### src/rtl/hex_display_ctrl.sv
// hex_display_ctrl: six-digit seven-segment controller. One shared hex decoder
// is time-multiplexed round-robin over the digits, and each decoded pattern is
// latched into that digit's registered HEX output.
module hex_display_ctrl #(
  parameter int unsigned BLINK_DIV = 25_000_000
) (
  input  logic       clk,
  input  logic       reset,
  input  logic       wr_valid,
  output logic       wr_ready,
  input  logic [2:0] wr_addr,
  input  logic [3:0] wr_data,
  input  logic       wr_blank,
  input  logic [5:0] blink_mask,
  output logic [3:0] dec_in,
  input  logic [6:0] dec_out,
  output logic [6:0] hex0,
  output logic [6:0] hex1,
  output logic [6:0] hex2,
  output logic [6:0] hex3,
  output logic [6:0] hex4,
  output logic [6:0] hex5
);

  localparam int unsigned NUM_DIGITS = 6;
  localparam int unsigned DIGIT_W    = 4;
  localparam int unsigned SEG_W      = 7;
  localparam int unsigned PTR_W      = 3;
  localparam int unsigned PRE_W      = (BLINK_DIV > 1) ? $clog2(BLINK_DIV) : 1;

  localparam logic [PRE_W-1:0] PRE_MAX   = PRE_W'(BLINK_DIV - 1);
  localparam logic [SEG_W-1:0] SEG_OFF   = 7'h7F;
  localparam logic [PTR_W-1:0] PTR_LAST  = 3'd5;
  localparam logic [2:0]       ADDR_CLR  = 3'd6;

  typedef enum logic {
    RUN   = 1'b0,
    CLEAR = 1'b1
  } state_e;

  state_e                  state_q, state_d;
  logic [DIGIT_W-1:0]      digit_q [NUM_DIGITS];
  logic [DIGIT_W-1:0]      digit_d [NUM_DIGITS];
  logic [SEG_W-1:0]        hex_q   [NUM_DIGITS];
  logic [SEG_W-1:0]        hex_d   [NUM_DIGITS];
  logic [NUM_DIGITS-1:0]   blank_q, blank_d;
  logic [PTR_W-1:0]        ptr_q, ptr_d, ptr_nxt;
  logic [PRE_W-1:0]        pre_q, pre_d;
  logic                    phase_q, phase_d;

  assign wr_ready = (state_q == RUN);
  assign dec_in   = digit_q[ptr_q];
  assign ptr_nxt  = (ptr_q == PTR_LAST) ? '0 : ptr_q + PTR_W'(1);

  assign hex0 = hex_q[0];
  assign hex1 = hex_q[1];
  assign hex2 = hex_q[2];
  assign hex3 = hex_q[3];
  assign hex4 = hex_q[4];
  assign hex5 = hex_q[5];

  // Next-state: blink prescaler, scan/load of the current digit, writes and clear sweep
  always_comb begin
    state_d = state_q;
    digit_d = digit_q;
    hex_d   = hex_q;
    blank_d = blank_q;
    ptr_d   = ptr_q;
    pre_d   = pre_q + PRE_W'(1);
    phase_d = phase_q;

    if (pre_q == PRE_MAX) begin
      pre_d   = '0;
      phase_d = ~phase_q;
    end

    case (state_q)
      RUN: begin
        // Scan load uses pre-write digit/blank, so a write to ptr shows on the next visit
        if (blank_q[ptr_q] || (blink_mask[ptr_q] && phase_q)) begin
          hex_d[ptr_q] = SEG_OFF;
        end else begin
          hex_d[ptr_q] = dec_out;
        end
        ptr_d = ptr_nxt;
        if (wr_valid) begin
          if (wr_addr < ADDR_CLR) begin
            digit_d[wr_addr] = wr_data;
            blank_d[wr_addr] = wr_blank;
          end else if (wr_addr == ADDR_CLR) begin
            ptr_d   = '0;
            state_d = CLEAR;
          end
        end
      end
      CLEAR: begin
        digit_d[ptr_q] = '0;
        blank_d[ptr_q] = 1'b1;
        hex_d[ptr_q]   = SEG_OFF;
        ptr_d          = ptr_nxt;
        if (ptr_q == PTR_LAST) begin
          state_d = RUN;
        end
      end
      default: begin
        state_d = RUN;
      end
    endcase
  end

  // State registers with synchronous reset
  always_ff @(posedge clk) begin
    if (reset) begin
      state_q <= RUN;
      digit_q <= '{default: '0};
      hex_q   <= '{default: SEG_OFF};
      blank_q <= '1;
      ptr_q   <= '0;
      pre_q   <= '0;
      phase_q <= 1'b0;
    end else begin
      state_q <= state_d;
      digit_q <= digit_d;
      hex_q   <= hex_d;
      blank_q <= blank_d;
      ptr_q   <= ptr_d;
      pre_q   <= pre_d;
      phase_q <= phase_d;
    end
  end

endmodule
### config.mk
export PLATFORM = asap7
export DESIGN_NAME = hex_display_ctrl
export DESIGN_NICKNAME = d
export VERILOG_FILES = /design/src/rtl/hex_display_ctrl.sv
export SDC_FILE = /design/constraint.sdc
export NUM_CORES = 1
export LEC_CHECK = 0
export ABC_AREA = 1
export BUFFER_PORTS_ARGS = -buffer_cell BUFx2_ASAP7_75t_R
export CORE_MARGIN = 1.5
export CORE_UTILIZATION = 30
export CORNER = TC
export DETAILED_ROUTE_END_ITERATION = 8
export GPL_TIMING_DRIVEN = 1
export PLACE_DENSITY = 0.46
export SLEW_MARGIN = 15
export SYNTH_ARGS = -nofsm -noshare
export SYNTH_HDL_FRONTEND = slang
export SYNTH_SLANG_ARGS = --single-unit
### constraint.sdc
# times in ps, capacitances in fF
create_clock -name clk -period 250 [get_ports clk]
set_input_delay 0 -clock clk [delete_from_list [all_inputs] [get_ports clk]]
set_output_delay 0 -clock clk [all_outputs]
set_load 0.5 [all_outputs]
### asap7_excerpts/config.mk
# Excerpt of asap7/config.mk
# The design's config.mk overrides what is set with ?=.
export DONT_USE_CELLS          = *x1p*_ASAP7* *xp*_ASAP7*
export DONT_USE_CELLS          += SDF* ICG*
export IO_PLACER_H             ?= M4
export IO_PLACER_V             ?= M5
export PLACE_DENSITY ?= 0.60
export MIN_ROUTING_LAYER       ?= M2
export MIN_CLK_ROUTING_LAYER   ?= M4
export MAX_ROUTING_LAYER       ?= M7
### asap7_excerpts/tech.lef
# Excerpt of asap7/lef/asap7_tech_1x_201209.lef
LAYER M2
  TYPE ROUTING ;
  DIRECTION HORIZONTAL ;
  WIDTH 0.018 ;
  PITCH 0.045 0.036 ;
END M2
LAYER M3
  TYPE ROUTING ;
  DIRECTION VERTICAL ;
  PITCH 0.036 ;
  WIDTH 0.018 ;
END M3
LAYER M4
  TYPE ROUTING ;
  DIRECTION HORIZONTAL ;
  PITCH 0.048 ;
  WIDTH 0.024 ;
END M4
LAYER M5
  TYPE ROUTING ;
  DIRECTION VERTICAL ;
  PITCH 0.048 ;
  WIDTH 0.024 ;
END M5
LAYER M6
  TYPE ROUTING ;
  DIRECTION HORIZONTAL ;
  PITCH 0.064 ;
  WIDTH 0.032 ;
END M6
LAYER M7
  TYPE ROUTING ;
  DIRECTION VERTICAL ;
  PITCH 0.064 ;
  WIDTH 0.032 ;
  TYPE ROUTING ;
  DIRECTION VERTICAL ;
END M7
# Excerpt of asap7/lef/asap7sc7p5t_28_R_1x_220121a.lef
SITE asap7sc7p5t
  CLASS CORE ;
  SIZE 0.054 BY 0.270 ;
END asap7sc7p5t
### asap7_excerpts/setRC.tcl
# Excerpt of asap7/setRC.tcl
# kohm/um and fF/um, for estimates until the routed wires are extracted.
set_layer_rc -layer M2 -resistance 4.62311E-02 -capacitance 1.84542E-01
set_layer_rc -layer M3 -resistance 3.63251E-02 -capacitance 1.53955E-01
set_layer_rc -layer M4 -resistance 2.03083E-02 -capacitance 1.89434E-01
set_layer_rc -layer M5 -resistance 1.93005E-02 -capacitance 1.71593E-01
set_layer_rc -layer M6 -resistance 1.18619E-02 -capacitance 1.76146E-01
set_layer_rc -layer M7 -resistance 1.25311E-02 -capacitance 1.47030E-01
set_wire_rc -signal -resistance 3.23151E-02 -capacitance 1.73323E-01
set_wire_rc -clock -resistance 5.13971E-02 -capacitance 1.44549E-01
### asap7_excerpts/cells.lib
/* Excerpt of the cell library that the flow read, with its values unchanged. It holds, for a
   selection of cell families, the type with the most instances after synthesis of run 1. It also
   covers part of the worst setup path after synthesis of run 1. Delay tables are given for some
   arcs of that path. Units and nominal conditions, the same in each file, are given once.
   Everything else is left out. */
/* asap7/lib/NLDM/asap7sc7p5t_INVBUF_RVT_TT_nldm_220122.lib.gz */
library (asap7sc7p5t_INVBUF_RVT_TT_nldm_211120) {
  delay_model : table_lookup;
  capacitive_load_unit (1,ff);
  leakage_power_unit : "1pW";
  time_unit : "1ps";
  voltage_unit : "1V";
  nom_temperature : 25;
  nom_voltage : 0.7;
  operating_conditions (PVT_0P7V_25C) {
    process : 1;
    temperature : 25;
    voltage : 0.7;
  }
  cell (INVx1_ASAP7_75t_R) {
    area : 0.04374;
    leakage_power () {
      value : 51.1588;
    }
    pin (Y) {
      direction : output;
      function : "!A";
      max_capacitance : 46.08;
    }
    pin (A) {
      direction : input;
      capacitance : 0.619928;
    }
  }
}
/* asap7/lib/NLDM/asap7sc7p5t_OA_RVT_TT_nldm_211120.lib.gz */
library (asap7sc7p5t_OA_RVT_TT_nldm_211120) {
  lu_table_template (delay_template_7x7_x1) {
    variable_1 : input_net_transition;
    variable_2 : total_output_net_capacitance;
  }
  cell (OAI21x1_ASAP7_75t_R) {
    area : 0.11664;
    leakage_power () {
      value : 140.085;
    }
    pin (Y) {
      direction : output;
      function : "(!A1 * !A2) + (!B)";
      max_capacitance : 46.08;
      timing () {
        related_pin : "A1";
        timing_sense : negative_unate;
        timing_type : combinational;
        cell_fall (delay_template_7x7_x1) {
          index_1 ("5, 10, 20, 40, 80, 160, 320");
          index_2 ("0.72, 1.44, 2.88, 5.76, 11.52, 23.04, 46.08");
          values ( \
            "7.64595, 9.78613, 13.9435, 22.1568, 38.5133, 71.1851, 136.515", \
            "8.78214, 10.9496, 15.1471, 23.3949, 39.765, 72.4456, 137.773", \
            "10.4612, 12.9974, 17.48, 25.8351, 42.2298, 74.9463, 140.161", \
            "12.9795, 16.0822, 21.3603, 30.4874, 47.0291, 79.747, 144.937", \
            "16.2554, 20.3794, 27.0943, 38.0057, 56.4349, 89.3578, 154.443", \
            "20.0422, 25.7636, 34.7543, 49.0812, 71.4362, 107.899, 173.718", \
            "24.0582, 31.8729, 44.2144, 63.6931, 92.9993, 138.167, 212.049" \
          );
        }
      }
    }
    pin (A1) {
      direction : input;
      capacitance : 1.1124;
    }
    pin (A2) {
      direction : input;
      capacitance : 0.952497;
    }
    pin (B) {
      direction : input;
      capacitance : 1.25069;
    }
  }
}
/* asap7/lib/NLDM/asap7sc7p5t_SEQ_RVT_TT_nldm_220123.lib */
library (asap7sc7p5t_SEQ_RVT_TT_nldm_220123) {
  cell (DFFHQNx1_ASAP7_75t_R) {
    area : 0.2916;
    leakage_power () {
      value : 229.737;
    }
    pin (QN) {
      direction : output;
      function : "IQN";
      max_capacitance : 46.08;
    }
    pin (CLK) {
      direction : input;
      capacitance : 0.474736;
    }
    pin (D) {
      direction : input;
      capacitance : 0.558822;
    }
    ff (IQN,IQNN) {
      clocked_on : "CLK";
      next_state : "!D";
    }
  }
}
/* asap7/lib/NLDM/asap7sc7p5t_SIMPLE_RVT_TT_nldm_211120.lib.gz */
library (asap7sc7p5t_SIMPLE_RVT_TT_nldm_211120) {
  lu_table_template (delay_template_7x7_x1) {
    variable_1 : input_net_transition;
    variable_2 : total_output_net_capacitance;
  }
  cell (NAND2x1_ASAP7_75t_R) {
    area : 0.08748;
    leakage_power () {
      value : 91.2355;
    }
    pin (Y) {
      direction : output;
      function : "(!A) + (!B)";
      max_capacitance : 46.08;
    }
    pin (A) {
      direction : input;
      capacitance : 0.990183;
    }
    pin (B) {
      direction : input;
      capacitance : 0.990331;
    }
  }
  cell (NAND2x2_ASAP7_75t_R) {
    area : 0.1458;
    pin (Y) {
      direction : output;
      function : "(!A) + (!B)";
      max_capacitance : 92.16;
      timing () {
        related_pin : "B";
        timing_sense : negative_unate;
        timing_type : combinational;
        cell_rise (delay_template_7x7_x1) {
          index_1 ("5, 10, 20, 40, 80, 160, 320");
          index_2 ("1.44, 2.88, 5.76, 11.52, 23.04, 46.08, 92.16");
          values ( \
            "8.55846, 11.6375, 17.5814, 29.141, 52.0179, 97.6616, 188.907", \
            "10.295, 13.3457, 19.2224, 30.8196, 53.7091, 99.3381, 190.594", \
            "13.4508, 16.9193, 22.8014, 34.3481, 57.3793, 103.087, 194.19", \
            "17.9853, 22.6464, 30.0821, 42.0118, 64.8345, 110.384, 201.503", \
            "24.4276, 30.8978, 40.9095, 56.0028, 79.8764, 125.16, 216.191", \
            "33.6499, 42.5444, 56.2274, 77.4247, 108.551, 155.981, 247.081", \
            "47.8284, 59.1631, 78.1231, 107.036, 149.713, 212.42, 307.624" \
          );
        }
      }
    }
    pin (A) {
      direction : input;
      capacitance : 1.92205;
    }
    pin (B) {
      direction : input;
      capacitance : 2.03952;
    }
  }
}
* Word level (Yosys, flattened, before mapping)
Cells that the tools add are included.
Cells by class: equality and inequality tests 5, $lt $le $gt $ge 9, multiplexer cells 38, bitwise logic cells 8, reductions and logical operators 8, add/subtract/negate cells 2
Operator list (number):
- $pmux 42 s2 | 1
- $mux 24 | 2
- $pmux 24 s2 | 1
- $bwmux 42 | 1
- $mux 42 | 1
- $or 42x42->42 | 1
- $add 25x1->25 const B | 1
- $eq 25x25->1 const B | 1
- $and 24x24->24 | 1
- $bwmux 24 | 1
- $demux 4 s3 | 2
- $not 24->24 | 1
- $demux 7 s3 | 1
- $mux 4 | 4
- $bmux 4 s3 | 1
- $mux 3 | 4
- $mux 6 | 2
- $pmux 6 s2 | 1
- $ge 4x4->1 const B | 2
- $lt 3x4->1 const B | 2
- $lt 4x1->1 const B | 2
- $mux 1 | 8
- $not 3->4 | 2
- $mux 7 | 1
- 17 further kinds | 26
Storage, ports and cells: bits in registers 102, output and inout port bits 47, word-level logic and storage cells 87, input port bits 24

* Longest topological paths before layout
Gate-level depths: netlist of run 1.
word-level depth 9, gate-level depth with buffers 10, mapped depth without buffers 9

* Worst setup path before layout of run 1
Ideal clock, no wire load.
path kind flip-flop to flip-flop, start register pre_q[0], end register pre_q[10], data arrival time 258.4 ps, clock period less this slack 278.6 ps, cell stages (with the launch flop) 10, path slack -28.6 ps, required time 229.7 ps, setup time 20.3 ps, path buffers 1, cells stage by stage DFFHQNx1 > NOR2x2 > NAND2x2 > NOR2x2 > NAND2x2 > NOR2x2 > NAND2x2 > OAI21x1 > BUFx6f > NOR2x1
Between the ends: longest elaborated chain between the ends 2, elaborated cells on any way between the ends 3, those cells by class add/sub: 1; eq/ne: 1; reduce/logical: 1
Ends and longest elaborated chain:
- start, declared | line 48 | logic [PRE_W-1:0] pre_q, pre_d;
- start signal, assigned | line 127 | pre_q <= pre_d;
- parallel branches: the longest is 2 deep, another holds $add 25x1->25
Several ways; the timed one is not identified. A chain may end at the register's enable or synchronous reset.

* Final worst setup path of run 1
start register ptr_q[1], end output dec_in[1]
Between the ends: longest elaborated chain between the ends 4
Ends and longest elaborated chain:
- start, declared | line 47 | logic [PTR_W-1:0] ptr_q, ptr_d, ptr_nxt;
- start signal, assigned | line 126 | ptr_q <= ptr_d;
- $not 3->4 (not written as such) | line 52 | assign dec_in = digit_q[ptr_q];
- $bmux 4 s3 | line 52
- $mux 4 (not written as such) (2 in a row) | line 52
- end, declared | line 15 | output logic [3:0] dec_in,
No other way between the ends. The select of a mux whose other input is x is not followed.

* Use of the excerpt's cells after synthesis of run 1
Cells by type:
- INVx1 | number 110, area of all instances 4.811 µm²
- DFFHQNx1 | number 102, area of all instances 29.743 µm²
- NAND2x1 | number 61, area of all instances 5.336 µm²
- OAI21x1 | number 58, area of all instances 6.765 µm²
- NAND2x2 | number 3, area of all instances 0.437 µm²
- other types (25) | number 296, area of all instances 30.108 µm²
- all cells | number 630, area of all instances 77.201 µm²

* Cell delays on the worst setup path before layout of run 1
Ideal clock, no wire load.
Launch: path kind flip-flop to flip-flop, launch clock arrival 0.0 ps
Arc by arc:
- DFFHQNx1 | pins CLK to QN, edge in and out rise to rise, input transition 0.0 ps, output load 3.22 fF, cell delay 59.6 ps
- NOR2x2 | pins A to Y, edge in and out rise to fall, input transition 40.0 ps, output load 2.96 fF, cell delay 22.1 ps
- NAND2x2 | pins B to Y, edge in and out fall to rise, input transition 22.5 ps, output load 2.99 fF, cell delay 17.9 ps
- NOR2x2 | pins B to Y, edge in and out rise to fall, input transition 21.5 ps, output load 4.87 fF, cell delay 18.9 ps
- NAND2x2 | pins B to Y, edge in and out fall to rise, input transition 27.3 ps, output load 5.27 fF, cell delay 24.4 ps
- NOR2x2 | pins B to Y, edge in and out rise to fall, input transition 32.6 ps, output load 2.63 fF, cell delay 17.3 ps
- NAND2x2 | pins B to Y, edge in and out fall to rise, input transition 22.7 ps, output load 4.80 fF, cell delay 21.8 ps
- OAI21x1 | pins A1 to Y, edge in and out rise to fall, input transition 32.9 ps, output load 5.41 fF, cell delay 27.8 ps
- BUFx6f | pins A to Y, edge in and out fall to fall, input transition 41.6 ps, output load 14.66 fF, cell delay 35.7 ps
- NOR2x1 | pins A to Y, edge in and out fall to rise, input transition 22.1 ps, output load 0.56 fF, cell delay 13.1 ps
At the end point: data arrival time 258.4 ps, required time 229.7 ps, path slack -28.6 ps

==> results of run 1 <==
==> layer usage <==
| layer | vias to the layer above | share of wire | wire length, um | GRT usage |
|---|---|---|---|---|
| M7 | - | 0 | 0 | 0 |
| M6 | 0 | 0 | 0 | 0 |
| M5 | 0 | 0.024 | 44 | 0.0160 |
| M4 | 48 | 0.052 | 95 | 0.0149 |
| M3 | 203 | 0.48 | 875 | 0.123 |
| M2 | 3122 | 0.44 | 813 | 0.146 |
| M1 | 2370 | - | - | - |
==> cells by family (layout without fill, tap and decap cells) <==
logic type,count (synthesis),in the layout,synth area share
AOI/OAI and AO/OA,157,157,0.222
xor gates and xnor gates,17,17,0.0353
buffers and inverters,140,341,0.0942
DFF,102,102,0.385
and+or+nand+nor,214,214,0.263
==> per-stage QoR <==
step           instances  hold WS [ps]
2_1_floorplan        630          5.16
3_3_place_gp         857          25.7
3_5_place_dp         857          26.3
4_1_cts              936         0.930
5_1_grt              947          3.77
6_report             947          4.86
==> worst max-delay path: stages, from the launching register on <==
cell and delay (ps):
DFFHQNx2 69, INVx4 12, BUFx6f 20, AO21x1 22
AO21x1 23, OA211x2 39, OAI21x1 14, BUFx3 19
==> worst paths after layout <==
kind / start / end / slack (ps)
max reg2reg: ptr_q[0] / hex3[2] / -30
min reg2reg: hex3[0] / hex3[0] / 64
max: ptr_q[1] / dec_in[1] / -39
min: wr_addr[1] / state_q / 5
==> report_power, final <==
part           switching (mW)  internal, mW
combinational           0.104         0.106
sequential             0.0102         0.502
clock                   0.207         0.129
==> registers in the layout, summed over array words and instances, names as in the netlist <==
register and flops:
phase_q 1, hex0 7, hex3 7, state_q 1, digit_q 24, hex2 7, hex5 7, pre_q 25
hex1 7, hex4 7, blank_q 6, ptr_q 3
==> cell usage in the layout (no fill, tap or decap), types with 7 or more instances in the layout <==
cell type,netlist,final
AND2x2,39,37
AND3x1,35,23
AND3x4,0,13
AO21x1,21,21
AOI21x1,21,21
BUFx2,10,114
BUFx3,5,66
BUFx4,0,9
BUFx6f,4,18
DFFHQNx1,102,101
INVx1,110,109
NAND2x1,61,58
NAND3x1,9,7
NOR2x1,46,34
NOR2x2,10,22
OA21x2,47,47
OAI21x1,58,58
XOR2x2,14,14
==> area by class of cell <==
| cell class | count | area [sq um] |
|---|---|---|
| fillers | 1332 | 147 |
| repair buffers | 205 | 18.4 |
| inverters | 120 | 5.64 |
| multi-input cells | 388 | 42.9 |
| flip-flops and latches | 102 | 29.8 |
| clock inverters | 6 | 1.82 |
| clock buffers | 10 | 1.36 |
| well taps | 116 | 3.38 |
==> timing repair <==
item,CTS,global route
endpoints found under the hold margin,101,1
gates cloned,2,1
resized for setup,36,24
setup buffers,14,9
pin swaps,22,25
setup endpoints to repair,81,92
hold buffers,47,1
==> results.yml, run 1 <==
timing:
  fin_skew_ps: 6.80
  period_minus_slack_ps: 289
  max_slew_margin: 0.678
  setup-tns-final_ps: -1338
  fin_crit_sh: 1.15
  max_freq_ghz: 3.47
  fin_ws_ps: -38.5
  rsz0062_at_grt: "yes"
  final_max_slew_viol_count: 0
  tightestPinTransition_ps: 103
  finalHoldViolations: 0
  setup_viol: 71
floorplan:
  die_h_um: 19.0
  start_util: 0.308
  die_width_um: 19.0
  ios: 71
  row_count: 58
  dieArea_sq_um: 363
  core_area_sq_um: 250
synth:
  yosysTopAreaCell: "DFFHQNx1"
  yosys_warnings: 1
  ys_ff_latch: 102
  syn_avg_cell_area_sq_um: 0.123
  synthesis.area_sq_um: 77.2
  synthFlopType: "DFFHQNx1"
  seq_area_frac_synth: 0.385
  synthCells: 630
  synth_top_cells_by_count: "INVx1, DFFHQNx1, NAND2x1"
  synth_nets: 654
  ys_types: 30
  yosysTopAreaCellShare: 0.385
  synth-async-reset-ratio: 0
  synth_most_common_cell: "INVx1"
  synth_area_leaders: "DFFHQNx1, OAI21x1, NAND2x1"
grt:
  grt_overflow_total: 0
  grt_max_degree: 34
  grt_pass1_vias: 5560
  track_usage: 0.0618
  grt_pass1_wl_mm: 2.88
setup_path:
  end_kind: "output port"
  worst-path-max-fanout: 5
  crit_required_ps: 250
  worstSetupPathType: "flip-flop to output port"
  r2r_cells: 11
  cp-start-kind: "flip-flop"
  arrival_ps: 289
drt:
  vias_per_cell: 6.06
  num_vias: 5743
  routed_wirelength_mm: 1.83
  drc: 0
  wl_per_cell_um: 1.93
  initialDrtViolationCount: 110
  antenna_left: 0
  firstDrtPassIters: 3
placed_design:
  post-place-ws_ps: -18.2
  portBuffers: 70
  place_hpwl_mm: 1.39
  detailed_place.area_sq_um: 91.0
  gp_congestion: 0.536
clock_tree:
  clkSinkCount: 102
  cts_buffer_depth: 2
  clk_latency_ps: 71
  cts.clk_slew.worst_paths_ps: 35
  cts_tree: "built"
  cts_buffers: 9
  h-tree-depth: 3
  ctsRootBufferMaster: "BUFx4"
cells_and_area:
  syn2layout_area_growth_pct: 33.8
  antenna_cells: 0
  postLayoutCellArea_sq_um: 103
  drive_above_1_share: 0.463
  post-route-util: 0.413
  nNetsFinal: 850
status:
  status: "finished with violations"
  violations: "negative setup slack"
pwr:
  vdd.ir_drop.worst_v: 0.00333
  power_mw: 1.06
  power.leakage_nw: 106
  powerDensity_mw_per_mm2: 10300
worst_hold_path:
  holdCritPathClass: "input pin to flip-flop"
  hold_path_depth: 5
run:
  maxCapViolCount: 0
No activity file was read; power rests on OpenSTA's default activity.
==> inputs of run 2 (changes only) <==
--- a/config.mk
+++ b/config.mk
@@ -7,6 +7,7 @@
 export LEC_CHECK = 0
 export ABC_AREA = 1
 export BUFFER_PORTS_ARGS = -buffer_cell BUFx2_ASAP7_75t_R
+export CORE_ASPECT_RATIO = 1.25
 export CORE_MARGIN = 1.5
 export CORE_UTILIZATION = 30
 export CORNER = TC
==> run 2 against run 1 <==
  * The flow still finishes with violations (negative setup slack)
  * Critical path depth stayed put
  * Routed wire length down 1.6%
  * Critical path type unchanged
  * First-iteration DRC count down 33%
  * Flip-flop and latch count unchanged
  * Largest cell class unchanged
  * Highest routed layer unchanged
==> results.yml, run 2 (synthesized netlist as in run 1, its figures left out) <==
pwr:
  power_mw: 1.02
  power.leakage_nw: 105
  clkPwrFrac: 0.301
  powerDensity_mw_per_mm2: 9980
  pwr-share-comb: 0.196
  internal-power_mw: 0.722
  power_frac_seq: 0.504
  p_sw_frac: 0.291
  vdd.ir_drop.worst_v: 0.00362
  power.switching_mw: 0.296
placed_design:
  portBuffers: 70
  post-place-ws_ps: -18.2
  place_hpwl_mm: 1.36
  gp_congestion: 0.566
clock_tree:
  cts.clk_slew.worst_paths_ps: 33
  cts_tree: "built"
  clk_latency_ps: 69
  cts_buffer_depth: 2
  h-tree-depth: 3
  ctsRootBufferMaster: "BUFx4"
  clkSinkCount: 102
  cts_buffers: 9
status:
  violations: "negative setup slack"
  status: "finished with violations"
cells_and_area:
  fillers: 1292
  nNetsFinal: 844
  syn2layout_area_growth_pct: 32.2
  regMostFlops: "pre_q"
  antenna_cells: 0
  post-route-util: 0.406
  layout_commonest_cell: "BUFx2"
  drive_above_1_share: 0.463
  mostFrequentLayoutCells: "BUFx2, INVx1, DFFHQNx1"
  largestRegisters: "pre_q (25), digit_q (24)"
  largest_reg_flops: 25
drt:
  antenna_left: 0
  wl_per_cell_um: 1.88
  firstDrtPassIters: 4
  wl_m3_um: 955
  drc: 0
  vias_per_cell: 5.93
  routed_wirelength_mm: 1.80
  initialDrtViolationCount: 74
  route.m4.wl_um: 74
  route.layer.m2.wl_um: 716
  num_vias: 5665
setup_path:
  rr_startpoint: "ptr_q[0]"
  crit_required_ps: 250
  end_kind: "output port"
  r2r_cells: 11
  worst-path-max-fanout: 6
  rrSetupSlack_ps: -38
  cp-start-kind: "flip-flop"
  worstSetupPathType: "flip-flop to output port"
  rr_endpoint: "hex3[0]"
  arrival_ps: 294
timing:
  fin_ws_ps: -44.5
  setup-tns-final_ps: -1507
  tightestPinTransition_ps: 120
  final_max_slew_viol_count: 0
  finalHoldViolations: 0
  max_freq_ghz: 3.40
  fin_skew_ps: 5.68
  max_slew_margin: 0.626
  rsz0062_at_grt: "yes"
  setup_viol: 69
  fin_crit_sh: 1.18
  period_minus_slack_ps: 294
grt:
  grt_max_degree: 58
  grt_overflow_total: 0
  grt_pass1_wl_mm: 2.84
  grt_pass1_vias: 5599
  track_usage: 0.0617
floorplan:
  core_area_sq_um: 251
  die_width_um: 17.3
  die_h_um: 20.9
  start_util: 0.307
  row_count: 65
  ios: 71
  dieArea_sq_um: 363
worst_hold_path:
  hp-start: "wr_addr[1]"
  holdCritPathClass: "input pin to flip-flop"
  min_to: "state_q"
  hold_path_depth: 5
run:
  maxCapViolCount: 0
-- run 2: power groups by stage --
stage	registers, mW	clock network [mW]	logic [mW]
floorplan	0.534	0	0.115
detailed placement	0.535	0	0.168
global route	0.514	0.324	0.210
CTS	0.513	0.312	0.197
global placement	0.535	0	0.167
finish	0.513	0.306	0.199
-- run 2: timing repair --
| action | CTS | global route |
|---|---|---|
| gates resized for setup | 48 | 9 |
| hold endpoints to repair | 102 | 0 |
| endpoints found under the setup margin | 72 | 84 |
| setup buffers | 10 | 11 |
| gates cloned | 3 | 0 |
| pin swaps | 20 | 14 |
| hold buffers | 45 | 0 |
-- run 2: layout make-up --
class / count / area (sq um) / area share
well taps: 130 / 3.79 / 0.0372
flip-flops and latches: 102 / 29.8 / 0.292
repair buffers: 199 / 17.5 / 0.171
clock inverters: 6 / 1.02 / 0.0100
inverters: 120 / 5.64 / 0.0553
clock buffers: 10 / 1.36 / 0.0133
multi-input cells: 388 / 43.0 / 0.422
-- run 2: worst max path at each step --
stage                   from   endpoint  slack, ps
finish              ptr_q[0]  dec_in[2]        -44
global route        ptr_q[0]  dec_in[0]        -56
CTS                 ptr_q[0]  dec_in[3]        -47
detailed placement  pre_q[0]  pre_q[20]        -18
global placement    pre_q[0]  pre_q[20]        -17
floorplan           pre_q[0]  pre_q[10]        -28
-- run 2: through the flow --
| stage | cell area [sq um] | instances | hold slack, ps |
|---|---|---|---|
| 5_1_grt | 102 | 955 | 4.69 |
| 2_1_floorplan | 78.5 | 630 | 5.16 |
| 3_5_place_dp | 91.6 | 871 | 25.8 |
| 6_report | 102 | 955 | 6.56 |
| 4_1_cts | 101 | 945 | 2.39 |
| 3_3_place_gp | 91.6 | 871 | 25.4 |
-- run 2: per-layer routing --
metal | up-vias | GRT usage | share of wire
M1 | 2357 | - | -
M2 | 3065 | 0.129 | 0.40
M3 | 181 | 0.136 | 0.53
M4 | 62 | 0.0150 | 0.041
M5 | 0 | 0.0175 | 0.029
M6 | 0 | 0 | 0
M7 | - | 0 | 0
-- run 2: critical path, cell delays in order, from the launching register on --
cell	delay [ps]
DFFHQNx1	62
BUFx6f	27
BUFx6f	20
AO21x1	19
AO21x1	23
OA211x2	38
OAI21x1	15
BUFx3	19
